### src/rtl/crossbar_dispatch_if.sv
// Bundle of the dispatch stage's per-port select, input-FIFO, output-link
// and failure signals. The slave modport is the dispatch block itself; the
// master modport is everything around it (router control, FIFOs, downstream).
interface crossbar_dispatch_if #(
  parameter int DATA_W = 40
);
  logic [1:0]        control_x, control_y, control_local;
  logic [DATA_W-1:0] din_x, din_y, din_local;
  logic              empty_x, empty_y, empty_local;
  logic              rd_en_x, rd_en_y, rd_en_local;
  logic [DATA_W-1:0] dout_x, dout_y, dout_local;
  logic              valid_x, valid_y, valid_local;
  logic              ready_x, ready_y, ready_local;
  logic [2:0]        fail;

  modport master (
    output control_x, control_y, control_local,
    output din_x, din_y, din_local,
    output empty_x, empty_y, empty_local,
    output ready_x, ready_y, ready_local,
    input  rd_en_x, rd_en_y, rd_en_local,
    input  dout_x, dout_y, dout_local,
    input  valid_x, valid_y, valid_local,
    input  fail
  );

  modport slave (
    input  control_x, control_y, control_local,
    input  din_x, din_y, din_local,
    input  empty_x, empty_y, empty_local,
    input  ready_x, ready_y, ready_local,
    output rd_en_x, rd_en_y, rd_en_local,
    output dout_x, dout_y, dout_local,
    output valid_x, valid_y, valid_local,
    output fail
  );
endinterface

### src/rtl/crossbar_dispatch.sv
// Output side of the router crossbar: each output port pops the input FIFO
// chosen by its select, registers the flit and offers it on a valid/ready
// link. A port stalled for TIMEOUT cycles drops its flit and latches FAILED.
// Index convention for all internal vectors: 0 = x, 1 = y, 2 = local.
module crossbar_dispatch #(
  parameter int DATA_W  = 40,
  parameter int TIMEOUT = 16
) (
  input  logic               clk,
  input  logic               rst_n,   // active-high asynchronous reset
  crossbar_dispatch_if.slave bus
);

  localparam int N = 3;
  localparam logic [7:0] STALL_LAST = 8'(TIMEOUT - 1);

  typedef enum logic [1:0] {
    S_IDLE,
    S_SEND,
    S_FAILED
  } state_e;

  logic [N-1:0][1:0]        sel;
  logic [N-1:0][DATA_W-1:0] din;
  logic [N-1:0]             empty;
  logic [N-1:0]             ready;

  state_e                   state_q [N];
  state_e                   state_d [N];
  logic [N-1:0][DATA_W-1:0] dout_q, dout_d;
  logic [N-1:0][7:0]        cnt_q, cnt_d;

  logic [N-1:0]             free;
  logic [N-1:0][N-1:0]      gnt;     // gnt[output][input]
  logic [N-1:0]             taken;   // input popped this cycle
  logic [N-1:0]             valid;
  logic [N-1:0]             failed;

  assign sel   = {bus.control_local, bus.control_y, bus.control_x};
  assign din   = {bus.din_local, bus.din_y, bus.din_x};
  assign empty = {bus.empty_local, bus.empty_y, bus.empty_x};
  assign ready = {bus.ready_local, bus.ready_y, bus.ready_x};

  // Request and fixed-priority grant: x, then y, then local claim inputs.
  always_comb begin
    // NOTE: every combinationally written variable gets a default before any
    // conditional assignment; otherwise a path that skips it infers a latch.
    free  = '0;
    gnt   = '0;
    taken = '0;
    for (int o = 0; o < N; o++) begin
      free[o] = (state_q[o] == S_IDLE) || (state_q[o] == S_SEND && ready[o]);
      for (int i = 0; i < N; i++) begin
        if (free[o] && sel[o] == 2'(i + 1) && !empty[i] && !taken[i]) begin
          gnt[o][i] = 1'b1;
          taken[i]  = 1'b1;
        end
      end
    end
  end

  // Per-port FSM next state, flit load and stall counter.
  always_comb begin
    logic [DATA_W-1:0] load;
    for (int o = 0; o < N; o++) begin
      state_d[o] = state_q[o];
      dout_d[o]  = dout_q[o];
      cnt_d[o]   = cnt_q[o];
      load       = '0;
      for (int i = 0; i < N; i++) begin
        if (gnt[o][i]) load = din[i];
      end
      unique case (state_q[o])
        S_IDLE: begin
          if (|gnt[o]) begin
            state_d[o] = S_SEND;
            dout_d[o]  = load;
          end
        end
        S_SEND: begin
          if (ready[o]) begin
            cnt_d[o] = '0;
            if (|gnt[o]) dout_d[o]  = load;    // back-to-back reload
            else         state_d[o] = S_IDLE;
          end else if (cnt_q[o] == STALL_LAST) begin
            state_d[o] = S_FAILED;             // flit is dropped
            dout_d[o]  = '0;
            cnt_d[o]   = '0;
          end else begin
            cnt_d[o] = cnt_q[o] + 8'd1;
          end
        end
        S_FAILED: begin
          // Terminal until reset.
        end
        default: begin
          state_d[o] = S_IDLE;
          cnt_d[o]   = '0;
        end
      endcase
    end
  end

  // Port state, output flit and stall counter registers.
  always_ff @(posedge clk or posedge rst_n) begin
    if (rst_n) begin
      // NOTE: the output flit registers are reset too (not left as don't-care
      // storage) because dout must read zero whenever reset is asserted.
      for (int o = 0; o < N; o++) begin
        state_q[o] <= S_IDLE;
        dout_q[o]  <= '0;
        cnt_q[o]   <= '0;
      end
    end else begin
      // NOTE: non-blocking assignments so every register samples the
      // pre-edge values computed by the combinational blocks.
      for (int o = 0; o < N; o++) begin
        state_q[o] <= state_d[o];
        dout_q[o]  <= dout_d[o];
        cnt_q[o]   <= cnt_d[o];
      end
    end
  end

  // Status decode; FIFO pops are suppressed while reset is held.
  always_comb begin
    for (int o = 0; o < N; o++) begin
      valid[o]  = (state_q[o] == S_SEND);
      failed[o] = (state_q[o] == S_FAILED);
    end
  end

  assign bus.rd_en_x     = taken[0] & ~rst_n;
  assign bus.rd_en_y     = taken[1] & ~rst_n;
  assign bus.rd_en_local = taken[2] & ~rst_n;

  assign bus.dout_x      = dout_q[0];
  assign bus.dout_y      = dout_q[1];
  assign bus.dout_local  = dout_q[2];

  assign bus.valid_x     = valid[0];
  assign bus.valid_y     = valid[1];
  assign bus.valid_local = valid[2];

  assign bus.fail        = failed;

endmodule

### src/flat_wrapper.sv
// flat-port wrapper written by rule: the top's interface ports become plain ports
module crossbar_dispatch_flat 
#(
  parameter int DATA_W  = 40,
  parameter int TIMEOUT = 16
)
  (clk, rst_n, bus_control_x, bus_control_y, bus_control_local, bus_din_x, bus_din_y, bus_din_local, bus_empty_x, bus_empty_y, bus_empty_local, bus_ready_x, bus_ready_y, bus_ready_local, bus_rd_en_x, bus_rd_en_y, bus_rd_en_local, bus_dout_x, bus_dout_y, bus_dout_local, bus_valid_x, bus_valid_y, bus_valid_local, bus_fail);
  crossbar_dispatch_if #(.DATA_W(DATA_W)) bus_i ();
  input  logic clk;
  input  logic rst_n;
  input wire logic [$bits(bus_i.control_x)-1:0] bus_control_x;
  input wire logic [$bits(bus_i.control_y)-1:0] bus_control_y;
  input wire logic [$bits(bus_i.control_local)-1:0] bus_control_local;
  input wire logic [$bits(bus_i.din_x)-1:0] bus_din_x;
  input wire logic [$bits(bus_i.din_y)-1:0] bus_din_y;
  input wire logic [$bits(bus_i.din_local)-1:0] bus_din_local;
  input wire logic [$bits(bus_i.empty_x)-1:0] bus_empty_x;
  input wire logic [$bits(bus_i.empty_y)-1:0] bus_empty_y;
  input wire logic [$bits(bus_i.empty_local)-1:0] bus_empty_local;
  input wire logic [$bits(bus_i.ready_x)-1:0] bus_ready_x;
  input wire logic [$bits(bus_i.ready_y)-1:0] bus_ready_y;
  input wire logic [$bits(bus_i.ready_local)-1:0] bus_ready_local;
  output wire logic [$bits(bus_i.rd_en_x)-1:0] bus_rd_en_x;
  output wire logic [$bits(bus_i.rd_en_y)-1:0] bus_rd_en_y;
  output wire logic [$bits(bus_i.rd_en_local)-1:0] bus_rd_en_local;
  output wire logic [$bits(bus_i.dout_x)-1:0] bus_dout_x;
  output wire logic [$bits(bus_i.dout_y)-1:0] bus_dout_y;
  output wire logic [$bits(bus_i.dout_local)-1:0] bus_dout_local;
  output wire logic [$bits(bus_i.valid_x)-1:0] bus_valid_x;
  output wire logic [$bits(bus_i.valid_y)-1:0] bus_valid_y;
  output wire logic [$bits(bus_i.valid_local)-1:0] bus_valid_local;
  output wire logic [$bits(bus_i.fail)-1:0] bus_fail;
  assign bus_i.control_x = bus_control_x;
  assign bus_i.control_y = bus_control_y;
  assign bus_i.control_local = bus_control_local;
  assign bus_i.din_x = bus_din_x;
  assign bus_i.din_y = bus_din_y;
  assign bus_i.din_local = bus_din_local;
  assign bus_i.empty_x = bus_empty_x;
  assign bus_i.empty_y = bus_empty_y;
  assign bus_i.empty_local = bus_empty_local;
  assign bus_i.ready_x = bus_ready_x;
  assign bus_i.ready_y = bus_ready_y;
  assign bus_i.ready_local = bus_ready_local;
  assign bus_rd_en_x = bus_i.rd_en_x;
  assign bus_rd_en_y = bus_i.rd_en_y;
  assign bus_rd_en_local = bus_i.rd_en_local;
  assign bus_dout_x = bus_i.dout_x;
  assign bus_dout_y = bus_i.dout_y;
  assign bus_dout_local = bus_i.dout_local;
  assign bus_valid_x = bus_i.valid_x;
  assign bus_valid_y = bus_i.valid_y;
  assign bus_valid_local = bus_i.valid_local;
  assign bus_fail = bus_i.fail;
  crossbar_dispatch #(.DATA_W(DATA_W), .TIMEOUT(TIMEOUT)) u_core (.clk(clk), .rst_n(rst_n), .bus(bus_i));
endmodule
### config.mk
export PLATFORM = asap7
export DESIGN_NAME = crossbar_dispatch_flat
export DESIGN_NICKNAME = d
export VERILOG_FILES = /design/src/rtl/crossbar_dispatch_if.sv /design/src/rtl/crossbar_dispatch.sv /design/src/flat_wrapper.sv
export SDC_FILE = /design/constraint.sdc
export NUM_CORES = 1
export LEC_CHECK = 0
export BUFFER_PORTS_ARGS = -buffer_cell BUFx4_ASAP7_75t_R
export CAP_MARGIN = 20
export CORE_MARGIN = 1.5
export CORE_UTILIZATION = 59
export CORNER = BC
export CTS_BUF_LIST = BUFx4_ASAP7_75t_R BUFx8_ASAP7_75t_R
export DETAILED_ROUTE_END_ITERATION = 10
export PLACE_DENSITY = 0.89
export SLEW_MARGIN = 25
export SYNTH_ARGS = -nofsm -noshare
export SYNTH_HDL_FRONTEND = slang
export SYNTH_SLANG_ARGS = --single-unit
### constraint.sdc
# times in ps, capacitances in fF
create_clock -name clk -period 500 [get_ports clk]
set_input_delay 100 -clock clk [delete_from_list [all_inputs] [get_ports clk]]
set_output_delay 100 -clock clk [all_outputs]
set_load 5 [all_outputs]
== Word-level counts from Yosys, hierarchy flattened ==
Index checks and enable logic that the tools add are counted.
W data, S select, Z words.

* Word-level logic and storage cells: 163
* Flip-flop bits (word level): 150
* Bits of input ports: 134
* Output and inout port bits: 129

* $add $sub $neg: 3
* Muxes and demuxes: 60
* Reduce and logical (&&, ||, !) cells: 57
* Eq/ne operators: 27
* Bitwise gates (word level): 7

{| class="wikitable"
|+ Operators by type and width
! cell !! count
|-
| $mux W40 || 18
|-
| $pmux W40 S2 || 3
|-
| $mux W8 || 6
|-
| $pmux W8 S2 || 3
|-
| $logic_and A1 B1 Y1 || 27
|-
| $add A8 B1 Y8 const B || 3
|-
| $eq A8 B4 Y1 const B || 3
|-
| $mux W2 || 12
|-
| $eq A2 B2 Y1 const B || 9
|-
| $pmux W2 S3 || 3
|-
| $mux W1 || 15
|-
| $eq A2 B1 Y1 const B || 6
|-
| $reduce_and A4 Y1 || 3
|-
| $logic_not A1 Y1 || 9
|-
| $ne A3 B2 Y1 const B || 3
|-
| $ne A3 B3 Y1 const B || 3
|-
| $reduce_or A3 Y1 || 3
|-
| $logic_not A2 Y1 || 3
|-
| $ne A2 B2 Y1 const B || 3
|-
| $reduce_and A2 Y1 || 3
|-
| $reduce_bool A2 Y1 || 3
|-
| $reduce_or A2 Y1 || 3
|-
| $not A1 Y1 || 4
|-
| $and A1 B1 Y1 || 3
|-
| $logic_or A1 B1 Y1 || 3
|}

== Logic depth before layout (Yosys ltp) ==
Gate-level depths: netlist (run 1).

* Depth after elaboration: 18
* Mapped depth: 9
* Depth with buffers taken out: 5

== Worst setup path after synthesis (run 1) ==
OpenSTA, ideal clock, no wires.

* Kind: input port to output port
* Start point: in bus_control_x[1]
* End point: out bus_fail[1]
* Arrival time: 219.1 ps
* Path buffers: 1
* Stages: 6
* Setup slack: 180.9 ps
* Data required time: 400.0 ps
* Cell sequence: OA211x2 > AND3x1 > BUFx6f > OA222x2 > NAND3x1 > INVx1

{| class="wikitable"
|+ RTL lines
! item !! RTL line !! source
|-
| start: declaration || flat_wrapper.sv:11 || <nowiki>input wire logic [$bits(bus_i.control_x)-1:0] bus_control_x;</nowiki>
|-
| end: declaration || flat_wrapper.sv:32 || <nowiki>output wire logic [$bits(bus_i.fail)-1:0] bus_fail;</nowiki>
|}

==> metrics.log, run 1 <==
[metrics] Layout Cell Area excl Fill: roughly 150 sq um
[metrics] Setup TNS Final: 0 ps
[metrics] antenna diode count: 0
[metrics] buffer depth of the longest clock path: 2
[metrics] CP Class: reg -> out
[metrics] Slew Viols, Final: 0
[metrics] overall routing resource usage: 0.136
[metrics] max frequency: around 2400 MHz
[metrics] beginning of the worst register-to-register path: u_core.state_q[4]$_DFFE_PP0P_
[metrics] residual overflow from global routing: 0
[metrics] biggest cell delay along the critical path: roughly 75 ps
[metrics] cell leakage power: 75.9 nW
[metrics] complex-gate fraction of the synthesized area: 0.326
[metrics] Avg Vias per Cell: ~8
[metrics] global-route wire length before repair: between 4 and 5 mm
[metrics] commonest non-fill, non-tap cell in the layout: BUFx4_ASAP7_75t_R
[metrics] # Max-Cap Violations: 0
[metrics] Final Total Pwr: approximately 2.3 mW
[metrics] Worst setup EP type: output port
[metrics] number of instances in the synthesized netlist: ~760
[metrics] Post-Route WL: around 3.3 mm
[metrics] final net count: 1279
[metrics] max_slew headroom: 0.434
[metrics] final critical delay including setup and external delays: roughly 410 ps
[metrics] routed wire length per instance: 2.65 um
[metrics] final-report hold violation count: 0
[metrics] sequential fraction of the synthesis area: 0.487
[metrics] via count: a little over 10000
[metrics] register clock-pin slew on the reported worst setup and hold paths: roughly 13 ps
[metrics] RSZ-0062 raised after global routing: false
[metrics] post-detailed-placement cell area: ~150 sq um
[metrics] Simple-Gate Fraction of Synth Area: 0.0864
[metrics] Avg Cell Area, Syn: about 0.15 sq um
[metrics] Finished Core Util: 0.798
[metrics] Worst Tran Pin Value: approximately 180 ps
[metrics] setup fix buffers added after clock tree synthesis: 0
[metrics] run status: finished, final reports clean
[metrics] clock buffers created by TritonCTS: 17
[metrics] Filler Cell Count: just over 900
[metrics] origin of the worst min-delay path: u_core.bus.dout_local[2]$_DFFE_PP0P_
[metrics] largest driver fanout on the critical path: 16
[metrics] startpoint type of the worst setup path: flip-flop
[metrics] I/O pin count: ~260
[metrics] largest family of logic cells by synthesized area: compound AO/OA/AOI/OAI gates
[metrics] Clock Skews: 5.20 ps
[metrics] worst hold slack: 45.6 ps
[metrics] summed instance area of the synthesized netlist: about 120 sq um
[metrics] path type of the worst min-delay path: reg -> reg
[metrics] CTS tree: built
[metrics] post-detailed-route DRC marker count: 0
[metrics] via count of the first global-routing pass: 9006
[metrics] hold buffer count at CTS: 0
[metrics] master of the slowest instance on the critical path: DFFASRHQNx1_ASAP7_75t_R
[metrics] Core Region: 193 sq um
[metrics] Power Dens Cells: ~15000 mW/mm^2
[metrics] flip-flop and latch count after synthesis: 150
[metrics] number of nets with antenna violations after detailed routing: 0
[metrics] FP Rows: just over 50
[metrics] largest net degree at the start of global routing: 45
[metrics] Detailed Routing Iterations Pass 1: 4
[metrics] vertical extent of the die: roughly 17 um
[metrics] number of levels in the clock H-tree: 4
[metrics] XOR/XNOR Fraction of Synth Area: 0.00412
[metrics] data required time at the worst endpoint: roughly 400 ps
[metrics] CTS Root Cell: BUFx4_ASAP7_75t_R
[metrics] Area Growth Syn to Fin: 32.1%
[metrics] number of different library cells in the post-synthesis netlist: 32
[metrics] Resized Gates After CTS: 0
[metrics] final clock period utilization by the worst path: 0.819
[metrics] TritonCTS sink count: 150
[metrics] half-perimeter wire length of the detailed placement result: 2.43 mm
[metrics] initial DRC count: between 200 and 300
[metrics] Critical path origin: u_core.state_q[4]$_DFFE_PP0P_
[metrics] count of input and output buffers: between 200 and 300
[metrics] clock latency of the later-clocked register in the worst-skew pair: approximately 60 ps
[metrics] count of warnings emitted by yosys: 1
[metrics] critical path arrival: a little over 300 ps
[metrics] setup violators final: 0
[metrics] Horiz. Die Dim: 17.1 um
[metrics] starting utilization of the core area: 0.604
[metrics] leading cell types in the layout, fill and taps excluded: BUFx4_ASAP7_75t_R (266), INVx1_ASAP7_75t_R (150), DFFASRHQNx1_ASAP7_75t_R (150), TIEHIx1_ASAP7_75t_R (150), AO222x2_ASAP7_75t_R (112)
[metrics] placer congestion estimate: 0.580
[metrics] fraction of layout cells with a size suffix above 1: 0.418
[metrics] full die area: 291 sq um
[metrics] Max VDD drop: between 4 and 5 mV
[metrics] post-synthesis adder-cell area fraction: 0
[metrics] cell-by-cell trace of the critical path: OA211x2, AND3x1, OA222x2, NAND3x1, INVx1, BUFx4
==> registers in the layout, summed over array words and instances, names as in the netlist <==
name,flops
u_core.bus.dout_local,40
u_core.bus.dout_x,40
u_core.bus.dout_y,40
u_core.cnt_q,24
u_core.state_q,6
==> per-layer routing <==
| metal | track usage | wire length [um] | vias up |
|---|---|---|---|
| M1 | - | - | 3454 |
| M6 | 0 | 1 | 4 |
| M4 | 0.0479 | 557 | 227 |
| M7 | 0 | 0 | - |
| M5 | 0.0501 | 216 | 6 |
| M3 | 0.267 | 1570 | 1168 |
| M2 | 0.304 | 984 | 5314 |
==> synth_stat cells, drive strengths merged <==
library cell	instances	area (sq um)
AND2	15	1.31
AND3	17	1.49
AND4	6	0.627
AND5	1	0.292
AO21	133	12.1
AO22	1	0.131
AO222	112	19.6
AO32	2	0.233
AOI21	2	0.233
AOI221	8	1.63
BUF	56	4.58
DFFASRHQN	150	56.9
INV	151	6.60
NAND2	15	1.31
NAND3	1	0.160
NOR2	11	0.962
NOR3	2	0.321
OA21	4	0.408
OA211	4	0.467
OA222	1	0.175
OAI21	16	1.87
OAI22	9	1.31
OR2	6	0.525
OR3	12	1.05
OR4	20	2.04
TIEHI	1	0.0437
XOR2	3	0.481
==> worst max-delay path, delay by kind of cell, from the launching register on <==
kind | cells | cell delay (ps)
DFF | 1 | 75
and+or+nand+nor | 2 | 60
AOI/OAI and AO/OA | 2 | 83
buffers and inverters | 2 | 29
==> stage by stage <==
stage	worst slack [ps]	std cells
after global routing	81.4	1260
after detailed placement	110	1228
after global placement	116	1226
after floorplan	119	908
final	90.6	1260
after CTS	94.1	1260
==> power by group <==
| group | internal, mW | total [mW] | switching (mW) | leakage (nW) |
|---|---|---|---|---|
| combinational | 0.539 | 1.20 | 0.661 | 55.6 |
| clock | 0.177 | 0.355 | 0.179 | 3.42 |
| sequential | 0.653 | 0.735 | 0.0819 | 16.8 |
| total | 1.37 | 2.29 | 0.921 | 75.9 |
==> cell families (layout without fill, tap and decap cells) <==
| logic type | count (synthesis) | in the layout |
|---|---|---|
| compound gates | 292 | 292 |
| simple gates | 106 | 106 |
| buf+inv | 207 | 457 |
| xor+xnor | 3 | 3 |
| flops | 150 | 150 |
| other cells | 1 | 150 |
==> cell type report <==
class	count	area (sq um)	share of cell area
clock buffer	20	3.21	0.0208
inverter	151	6.63	0.0430
clock inverter	12	0.962	0.00624
tie	150	6.56	0.0425
timing repair buffer	274	28.4	0.184
sequential	150	56.9	0.369
tap	102	2.97	0.0193
multi-input combinational	401	48.7	0.316
==> final timing paths <==
check | depth (start not counted) | slack (ps) | to
worst max register to register | 7 | 128 | u_core.bus.dout_local[1]$_DFFE_PP0P_
worst max-delay path | 6 | 91 | bus_fail[1]
max in group asynchronous | 4 | 347 | u_core.bus.dout_x[35]$_DFFE_PP0P_
min in group asynchronous | 2 | 63 | u_core.bus.dout_x[1]$_DFFE_PP0P_
worst min register to register | 1 | 46 | u_core.bus.dout_local[2]$_DFFE_PP0P_
worst min-delay path | 1 | 46 | u_core.bus.dout_local[2]$_DFFE_PP0P_
Note: power is estimated with default switching activity, not from simulation.
==> inputs of run 2 (changes only) <==
CORE_UTILIZATION = 49   (was 59)
PLACE_DENSITY = 0.79   (was 0.89)
clock period = 330 ps   (was 500 ps; I/O delays follow)
==> metrics.log, run 2 (synthesized netlist as in run 1, its figures left out) <==
[metrics] number of standard cells in the final layout excluding fillers: about 1300
[metrics] CP Class: reg -> out
[metrics] Sw Pwr: between 1 and 1.5 mW
[metrics] beginning of the worst register-to-register path: u_core.state_q[4]$_DFFE_PP0P_
[metrics] via count of the first global-routing pass: around 8900
[metrics] Worst setup EP type: output port
[metrics] cell leakage power: just under 80 nW
[metrics] final critical delay including setup and external delays: 315 ps
[metrics] Post-Route WL: around 3.5 mm
[metrics] master of the slowest instance on the critical path: DFFASRHQNx1_ASAP7_75t_R
[metrics] path type of the worst min-delay path: in -> async
[metrics] startpoint type of the worst setup path: flip-flop
[metrics] Layout Cell Area excl Fill: 156 sq um
[metrics] Worst Tran Pin Value: 169 ps
[metrics] overall routing resource usage: 0.120
[metrics] via count: 10249
[metrics] Power Dens Cells: ~22000 mW/mm^2
[metrics] endpoint of the most critical setup path: bus_fail[1]
[metrics] number of nets with antenna violations after detailed routing: 0
[metrics] setup violators final: 0
[metrics] max frequency: ~3200 MHz
[metrics] relative contribution of the clock network to total power: 0.150
[metrics] Clock Skews: about 4.7 ps
[metrics] critical path arrival: approximately 250 ps
[metrics] Max VDD drop: approximately 6.7 mV
[metrics] antenna diode count: 0
[metrics] placer congestion estimate: 0.565
[metrics] hold buffer count at CTS: 0
[metrics] Slew Viols, Final: 0
[metrics] multi-input logic area: roughly 50 sq um
[metrics] Seq pwr share: 0.316
[metrics] starting utilization of the core area: 0.502
[metrics] largest driver fanout on the critical path: 6
[metrics] data required time at the worst endpoint: between 200 and 300 ps
[metrics] Core Region: between 200 and 250 sq um
[metrics] final clock period utilization by the worst path: 0.955
[metrics] post-detailed-placement cell area: roughly 150 sq um
[metrics] cell-by-cell trace of the critical path: OA211x2, AND3x1, OA222x2, NAND3x1, INVx1, BUFx4
[metrics] internal power summed over all cells: between 2 and 2.5 mW
[metrics] number of levels in the clock H-tree: 4
[metrics] RR Endpoint: u_core.bus.dout_y[25]$_DFFE_PP0P_
[metrics] FP Rows: 56
[metrics] full die area: around 340 sq um
[metrics] placed cell count: around 1300
[metrics] Setup TNS Final: 0 ps
[metrics] Detailed Routing Iterations Pass 1: 5
[metrics] sequential standard cell area: approximately 57 sq um
[metrics] commonest non-fill, non-tap cell in the layout: BUFx4_ASAP7_75t_R
[metrics] CTS tree: built
[metrics] I/O pin count: 263
[metrics] share of power burned in combinational logic: 0.534
[metrics] vertical extent of the die: around 18 um
[metrics] register clock-pin slew on the reported worst setup and hold paths: 13 ps
[metrics] initial DRC count: around 310
[metrics] count of input and output buffers: around 260
[metrics] run status: finished, final reports clean
[metrics] final net count: about 1300
[metrics] routed wire length per instance: 2.71 um
[metrics] Filler Cell Count: between 1000 and 1500
[metrics] Critical path origin: u_core.state_q[4]$_DFFE_PP0P_
[metrics] buffer depth of the longest clock path: 2
[metrics] RSZ-0062 raised after global routing: false
[metrics] global-route wire length before repair: around 5.2 mm
[metrics] R2R cell count: 6
[metrics] largest net degree at the start of global routing: a little under 50
[metrics] half-perimeter wire length of the detailed placement result: 2.45 mm
[metrics] Horiz. Die Dim: between 15 and 20 um
[metrics] Final Total Pwr: ~3.5 mW
[metrics] switching share of power: 0.403
[metrics] residual overflow from global routing: 0
[metrics] fraction of layout cells with a size suffix above 1: 0.427
[metrics] TritonCTS sink count: 150
[metrics] leading cell types in the layout, fill and taps excluded: BUFx4_ASAP7_75t_R (264), INVx1_ASAP7_75t_R (150), DFFASRHQNx1_ASAP7_75t_R (150), TIEHIx1_ASAP7_75t_R (150), AO222x2_ASAP7_75t_R (112)
[metrics] clock buffers created by TritonCTS: 17
[metrics] max_slew headroom: 0.473
[metrics] Area Growth Syn to Fin: 33.6%
[metrics] biggest cell delay along the critical path: between 50 and 60 ps
[metrics] Avg Vias per Cell: 7.96
[metrics] final-report hold violation count: 0
[metrics] CTS Root Cell: BUFx4_ASAP7_75t_R
[metrics] post-detailed-route DRC marker count: 0
[metrics] clock latency of the later-clocked register in the worst-skew pair: 59 ps
[metrics] # Max-Cap Violations: 0
[metrics] R2R setup slack: around 59 ps
-- run 2: per-stage QoR --
| step | utilization | worst slack [ps] | hold WS, ps |
|---|---|---|---|
| after floorplan | - | 78.9 | 43.5 |
| after global placement | 0.650 | 41.8 | 45.4 |
| after detailed placement | 0.650 | 39.4 | 45.3 |
| after CTS | 0.669 | 0.508 | 28.3 |
| after global routing | 0.670 | 4.78 | 27.5 |
| final | 0.670 | 14.8 | 27.8 |
-- run 2: repair_timing --
item,in CTS,in global routing
pin swaps,0,1
endpoints found under the setup margin,1,1
endpoints found under the hold margin,0,0
gates resized for setup,0,1
setup buffers,1,5
-- run 2: how the worst min path moves through the flow --
stage,start,end,slack [ps],depth (start not counted)
floorplan,u_core.bus.dout_local[10]$_DFFE_PP0P_,u_core.bus.dout_local[10]$_DFFE_PP0P_,43,1
global placement,u_core.bus.dout_local[12]$_DFFE_PP0P_,u_core.bus.dout_local[12]$_DFFE_PP0P_,45,1
detailed placement,u_core.bus.dout_local[2]$_DFFE_PP0P_,u_core.bus.dout_local[2]$_DFFE_PP0P_,45,1
CTS,bus_din_y[2],u_core.bus.dout_local[2]$_DFFE_PP0P_,28,3
global route,bus_din_y[2],u_core.bus.dout_local[2]$_DFFE_PP0P_,28,3
finish,rst_n,u_core.cnt_q[15]$_DFFE_PP0N_,28,2
-- run 2: power by group through the flow --
stage	Combinational (mW)	Sequential [mW]	Clock, mW
final	1.86	1.10	0.523
after floorplan	1.21	1.10	0
after global placement	1.82	1.12	0
after detailed placement	1.83	1.12	0
after global routing	1.92	1.11	0.546
after CTS	1.84	1.11	0.527
-- run 2: layout make-up --
| type | instances | share of cell area |
|---|---|---|
| Inverter | 151 | 0.0425 |
| Multi-Input combinational cell | 401 | 0.312 |
| Tie cell | 150 | 0.0421 |
| Timing Repair Buffer | 293 | 0.191 |
| Clock buffer | 18 | 0.0193 |
| Tap cell | 112 | 0.0209 |
| Sequential cell | 150 | 0.364 |
| Clock inverter | 12 | 0.00757 |
-- run 2: per-layer routing --
layer	vias up	track usage	wire length, um
M1	3490	-	-
M2	5516	0.287	1170
M3	1040	0.220	1560
M4	201	0.0360	533
M5	2	0.0505	225
M6	0	0	0
M7	-	0	0
-- run 2: critical path: cells and delay by family (launching register included) --
family / cells / cell delay (ps)
compound gates: 2 / 64
flops: 1 / 52
simple gates: 2 / 43
buf+inv: 2 / 29
==> inputs of run 3 (changes only) <==
PLACE_DENSITY = 0.87   (was 0.79)
==> metrics.log, run 3 (synthesized netlist as in run 1, its figures left out) <==
[metrics] run status: finished, final reports clean
[metrics] Core Region: roughly 230 sq um
[metrics] Setup WS post-layout: approximately 12 ps
[metrics] Worst setup EP type: output port
[metrics] biggest cell delay along the critical path: 51 ps
[metrics] number of levels in the clock H-tree: 4
[metrics] Setup TNS Final: 0 ps
[metrics] largest net degree at the start of global routing: between 50 and 60
[metrics] setup violators final: 0
[metrics] CTS tree: built
[metrics] TritonCTS sink count: 150
[metrics] startpoint type of the worst setup path: flip-flop
[metrics] Post-Route WL: ~3.5 mm
[metrics] Area Growth Syn to Fin: 33.8%
[metrics] post-detailed-route DRC marker count: 0
[metrics] vertical extent of the die: 18.4 um
[metrics] cell family with the largest share of critical-path delay: simple AND/OR/NAND/NOR gates
[metrics] fraction of layout cells with a size suffix above 1: 0.427
[metrics] # Max-Cap Violations: 0
[metrics] routed wire length per instance: ~2.7 um
[metrics] commonest non-fill, non-tap cell in the layout: BUFx4_ASAP7_75t_R
[metrics] half-perimeter wire length of the detailed placement result: 2.57 mm
[metrics] register clock-pin slew on the reported worst setup and hold paths: roughly 14 ps
[metrics] Horiz. Die Dim: about 18 um
[metrics] hold buffer count at CTS: 0
[metrics] final net count: around 1300
[metrics] FP Rows: between 50 and 60
[metrics] placed cell count: around 1300
[metrics] CP Class: reg -> out
[metrics] count of input and output buffers: between 200 and 300
[metrics] placer congestion estimate: 0.565
[metrics] leading cell types in the layout, fill and taps excluded: BUFx4_ASAP7_75t_R (266), INVx1_ASAP7_75t_R (150), DFFASRHQNx1_ASAP7_75t_R (150), TIEHIx1_ASAP7_75t_R (150), AO222x2_ASAP7_75t_R (112)
[metrics] clock latency of the later-clocked register in the worst-skew pair: 59 ps
[metrics] buffer depth of the longest clock path: 2
[metrics] global-route wire length before repair: ~5.2 mm
[metrics] Clock Skews: between 4 and 5 ps
[metrics] pre-CTS worst setup slack: 45.0 ps
[metrics] Worst Tran Pin Value: approximately 140 ps
[metrics] data required time at the worst endpoint: roughly 260 ps
[metrics] relative contribution of the clock network to total power: 0.153
[metrics] final critical delay including setup and external delays: 318 ps
[metrics] largest driver fanout on the critical path: 6
[metrics] via count: around 10000
[metrics] number of standard cells in the final layout excluding fillers: around 1300
[metrics] max_slew headroom: 0.555
[metrics] share of power burned in combinational logic: 0.533
[metrics] Seq pwr share: 0.314
[metrics] Final Total Pwr: about 3.5 mW
[metrics] Sw Pwr: ~1.4 mW
[metrics] sequential standard cell area: between 50 and 60 sq um
[metrics] via count of the first global-routing pass: 9026
[metrics] Detailed Routing Iterations Pass 1: 4
[metrics] Power Dens Cells: approximately 22000 mW/mm^2
[metrics] max frequency: about 3100 MHz
[metrics] critical path arrival: roughly 250 ps
[metrics] residual overflow from global routing: 0
[metrics] cell-by-cell trace of the critical path: OR4x1, OR3x1, AO21x2, NAND3x1, INVx1, BUFx4
[metrics] Filler Cell Count: between 1000 and 1500
[metrics] internal power summed over all cells: between 2 and 2.5 mW
[metrics] Slew Viols, Final: 0
[metrics] path type of the worst min-delay path: in -> reg
[metrics] CTS Root Cell: BUFx4_ASAP7_75t_R
[metrics] Avg Vias per Cell: 7.92
[metrics] antenna diode count: 0
[metrics] I/O pin count: approximately 260
[metrics] switching share of power: 0.401
[metrics] cell leakage power: 77.7 nW
[metrics] master of the slowest instance on the critical path: DFFASRHQNx1_ASAP7_75t_R
[metrics] multi-input logic area: a little under 50 sq um
[metrics] number of nets with antenna violations after detailed routing: 0
[metrics] full die area: between 300 and 400 sq um
[metrics] final-report hold violation count: 0
[metrics] RSZ-0062 raised after global routing: false
[metrics] starting utilization of the core area: 0.502
[metrics] overall routing resource usage: 0.120
[metrics] clock buffers created by TritonCTS: 17
[metrics] Max VDD drop: between 7 and 8 mV
[metrics] R2R setup slack: around 53 ps
[metrics] Crit path buffers/inverters: 2
[metrics] initial DRC count: around 370
[metrics] final clock period utilization by the worst path: 0.963
[run 3: through the flow]
step / hold WS [ps] / util / cell area (sq um)
floorplan: 43.5 / - / 123
global placement: 45.4 / 0.651 / 151
detailed placement: 45.2 / 0.651 / 151
CTS: 28.2 / 0.670 / 156
global route: 27.2 / 0.672 / 156
finish: 29.8 / 0.672 / 156
[run 3: worst paths after layout]
path | start | end | depth (start not counted)
setup reg to reg | u_core.state_q[4]$_DFFE_PP0P_ | u_core.bus.dout_local[12]$_DFFE_PP0P_ | 7
hold reg to reg | u_core.bus.dout_local[16]$_DFFE_PP0P_ | u_core.bus.dout_local[16]$_DFFE_PP0P_ | 1
max in group asynchronous | rst_n | u_core.bus.dout_y[16]$_DFFE_PP0P_ | 3
hold / removal | bus_din_y[10] | u_core.bus.dout_local[10]$_DFFE_PP0P_ | 3
min in group asynchronous | rst_n | u_core.state_q[5]$_DFFE_PP0P_ | 2
setup / recovery | u_core.cnt_q[9]$_DFFE_PP0N_ | bus_fail[1] | 6
[run 3: final cells by class]
| type | instances | share of cell area |
|---|---|---|
| inverter | 151 | 0.0425 |
| multi-input combinational | 401 | 0.312 |
| tie | 150 | 0.0420 |
| timing repair buffer | 292 | 0.191 |
| clock buffer | 20 | 0.0205 |
| tap | 112 | 0.0209 |
| sequential | 150 | 0.364 |
| clock inverter | 11 | 0.00728 |
[run 3: worst reg2reg max path, stage by stage (launching register included)]
cell and delay, ps:
DFFASRHQNx1_ASAP7_75t_R 52, OR2x2_ASAP7_75t_R 24, AND5x2_ASAP7_75t_R 24, BUFx6f_ASAP7_75t_R 17, OR3x1_ASAP7_75t_R 67, BUFx3_ASAP7_75t_R 23
AND3x1_ASAP7_75t_R 36, AOI221x1_ASAP7_75t_R 17
[run 3: per-layer routing]
metal | track usage | routed length [um]
M2 | 0.269 | 1090
M3 | 0.237 | 1660
M4 | 0.0448 | 533
M5 | 0.0378 | 186
M6 | 0 | 0
M7 | 0 | 0
[run 3: repair_timing]
action / CTS / global route
pin swaps: 0 / 0
gates resized for setup: 0 / 1
endpoints found under the setup margin: 1 / 1
setup buffers: 2 / 3
[run 3: power by group through the flow]
stage	Combinational [mW]	Clock (mW)	Sequential (mW)
3_5_place_dp	1.84	0	1.13
3_3_place_gp	1.82	0	1.12
5_1_grt	1.92	0.561	1.11
6_report	1.87	0.537	1.10
2_1_floorplan	1.21	0	1.10
4_1_cts	1.86	0.541	1.10
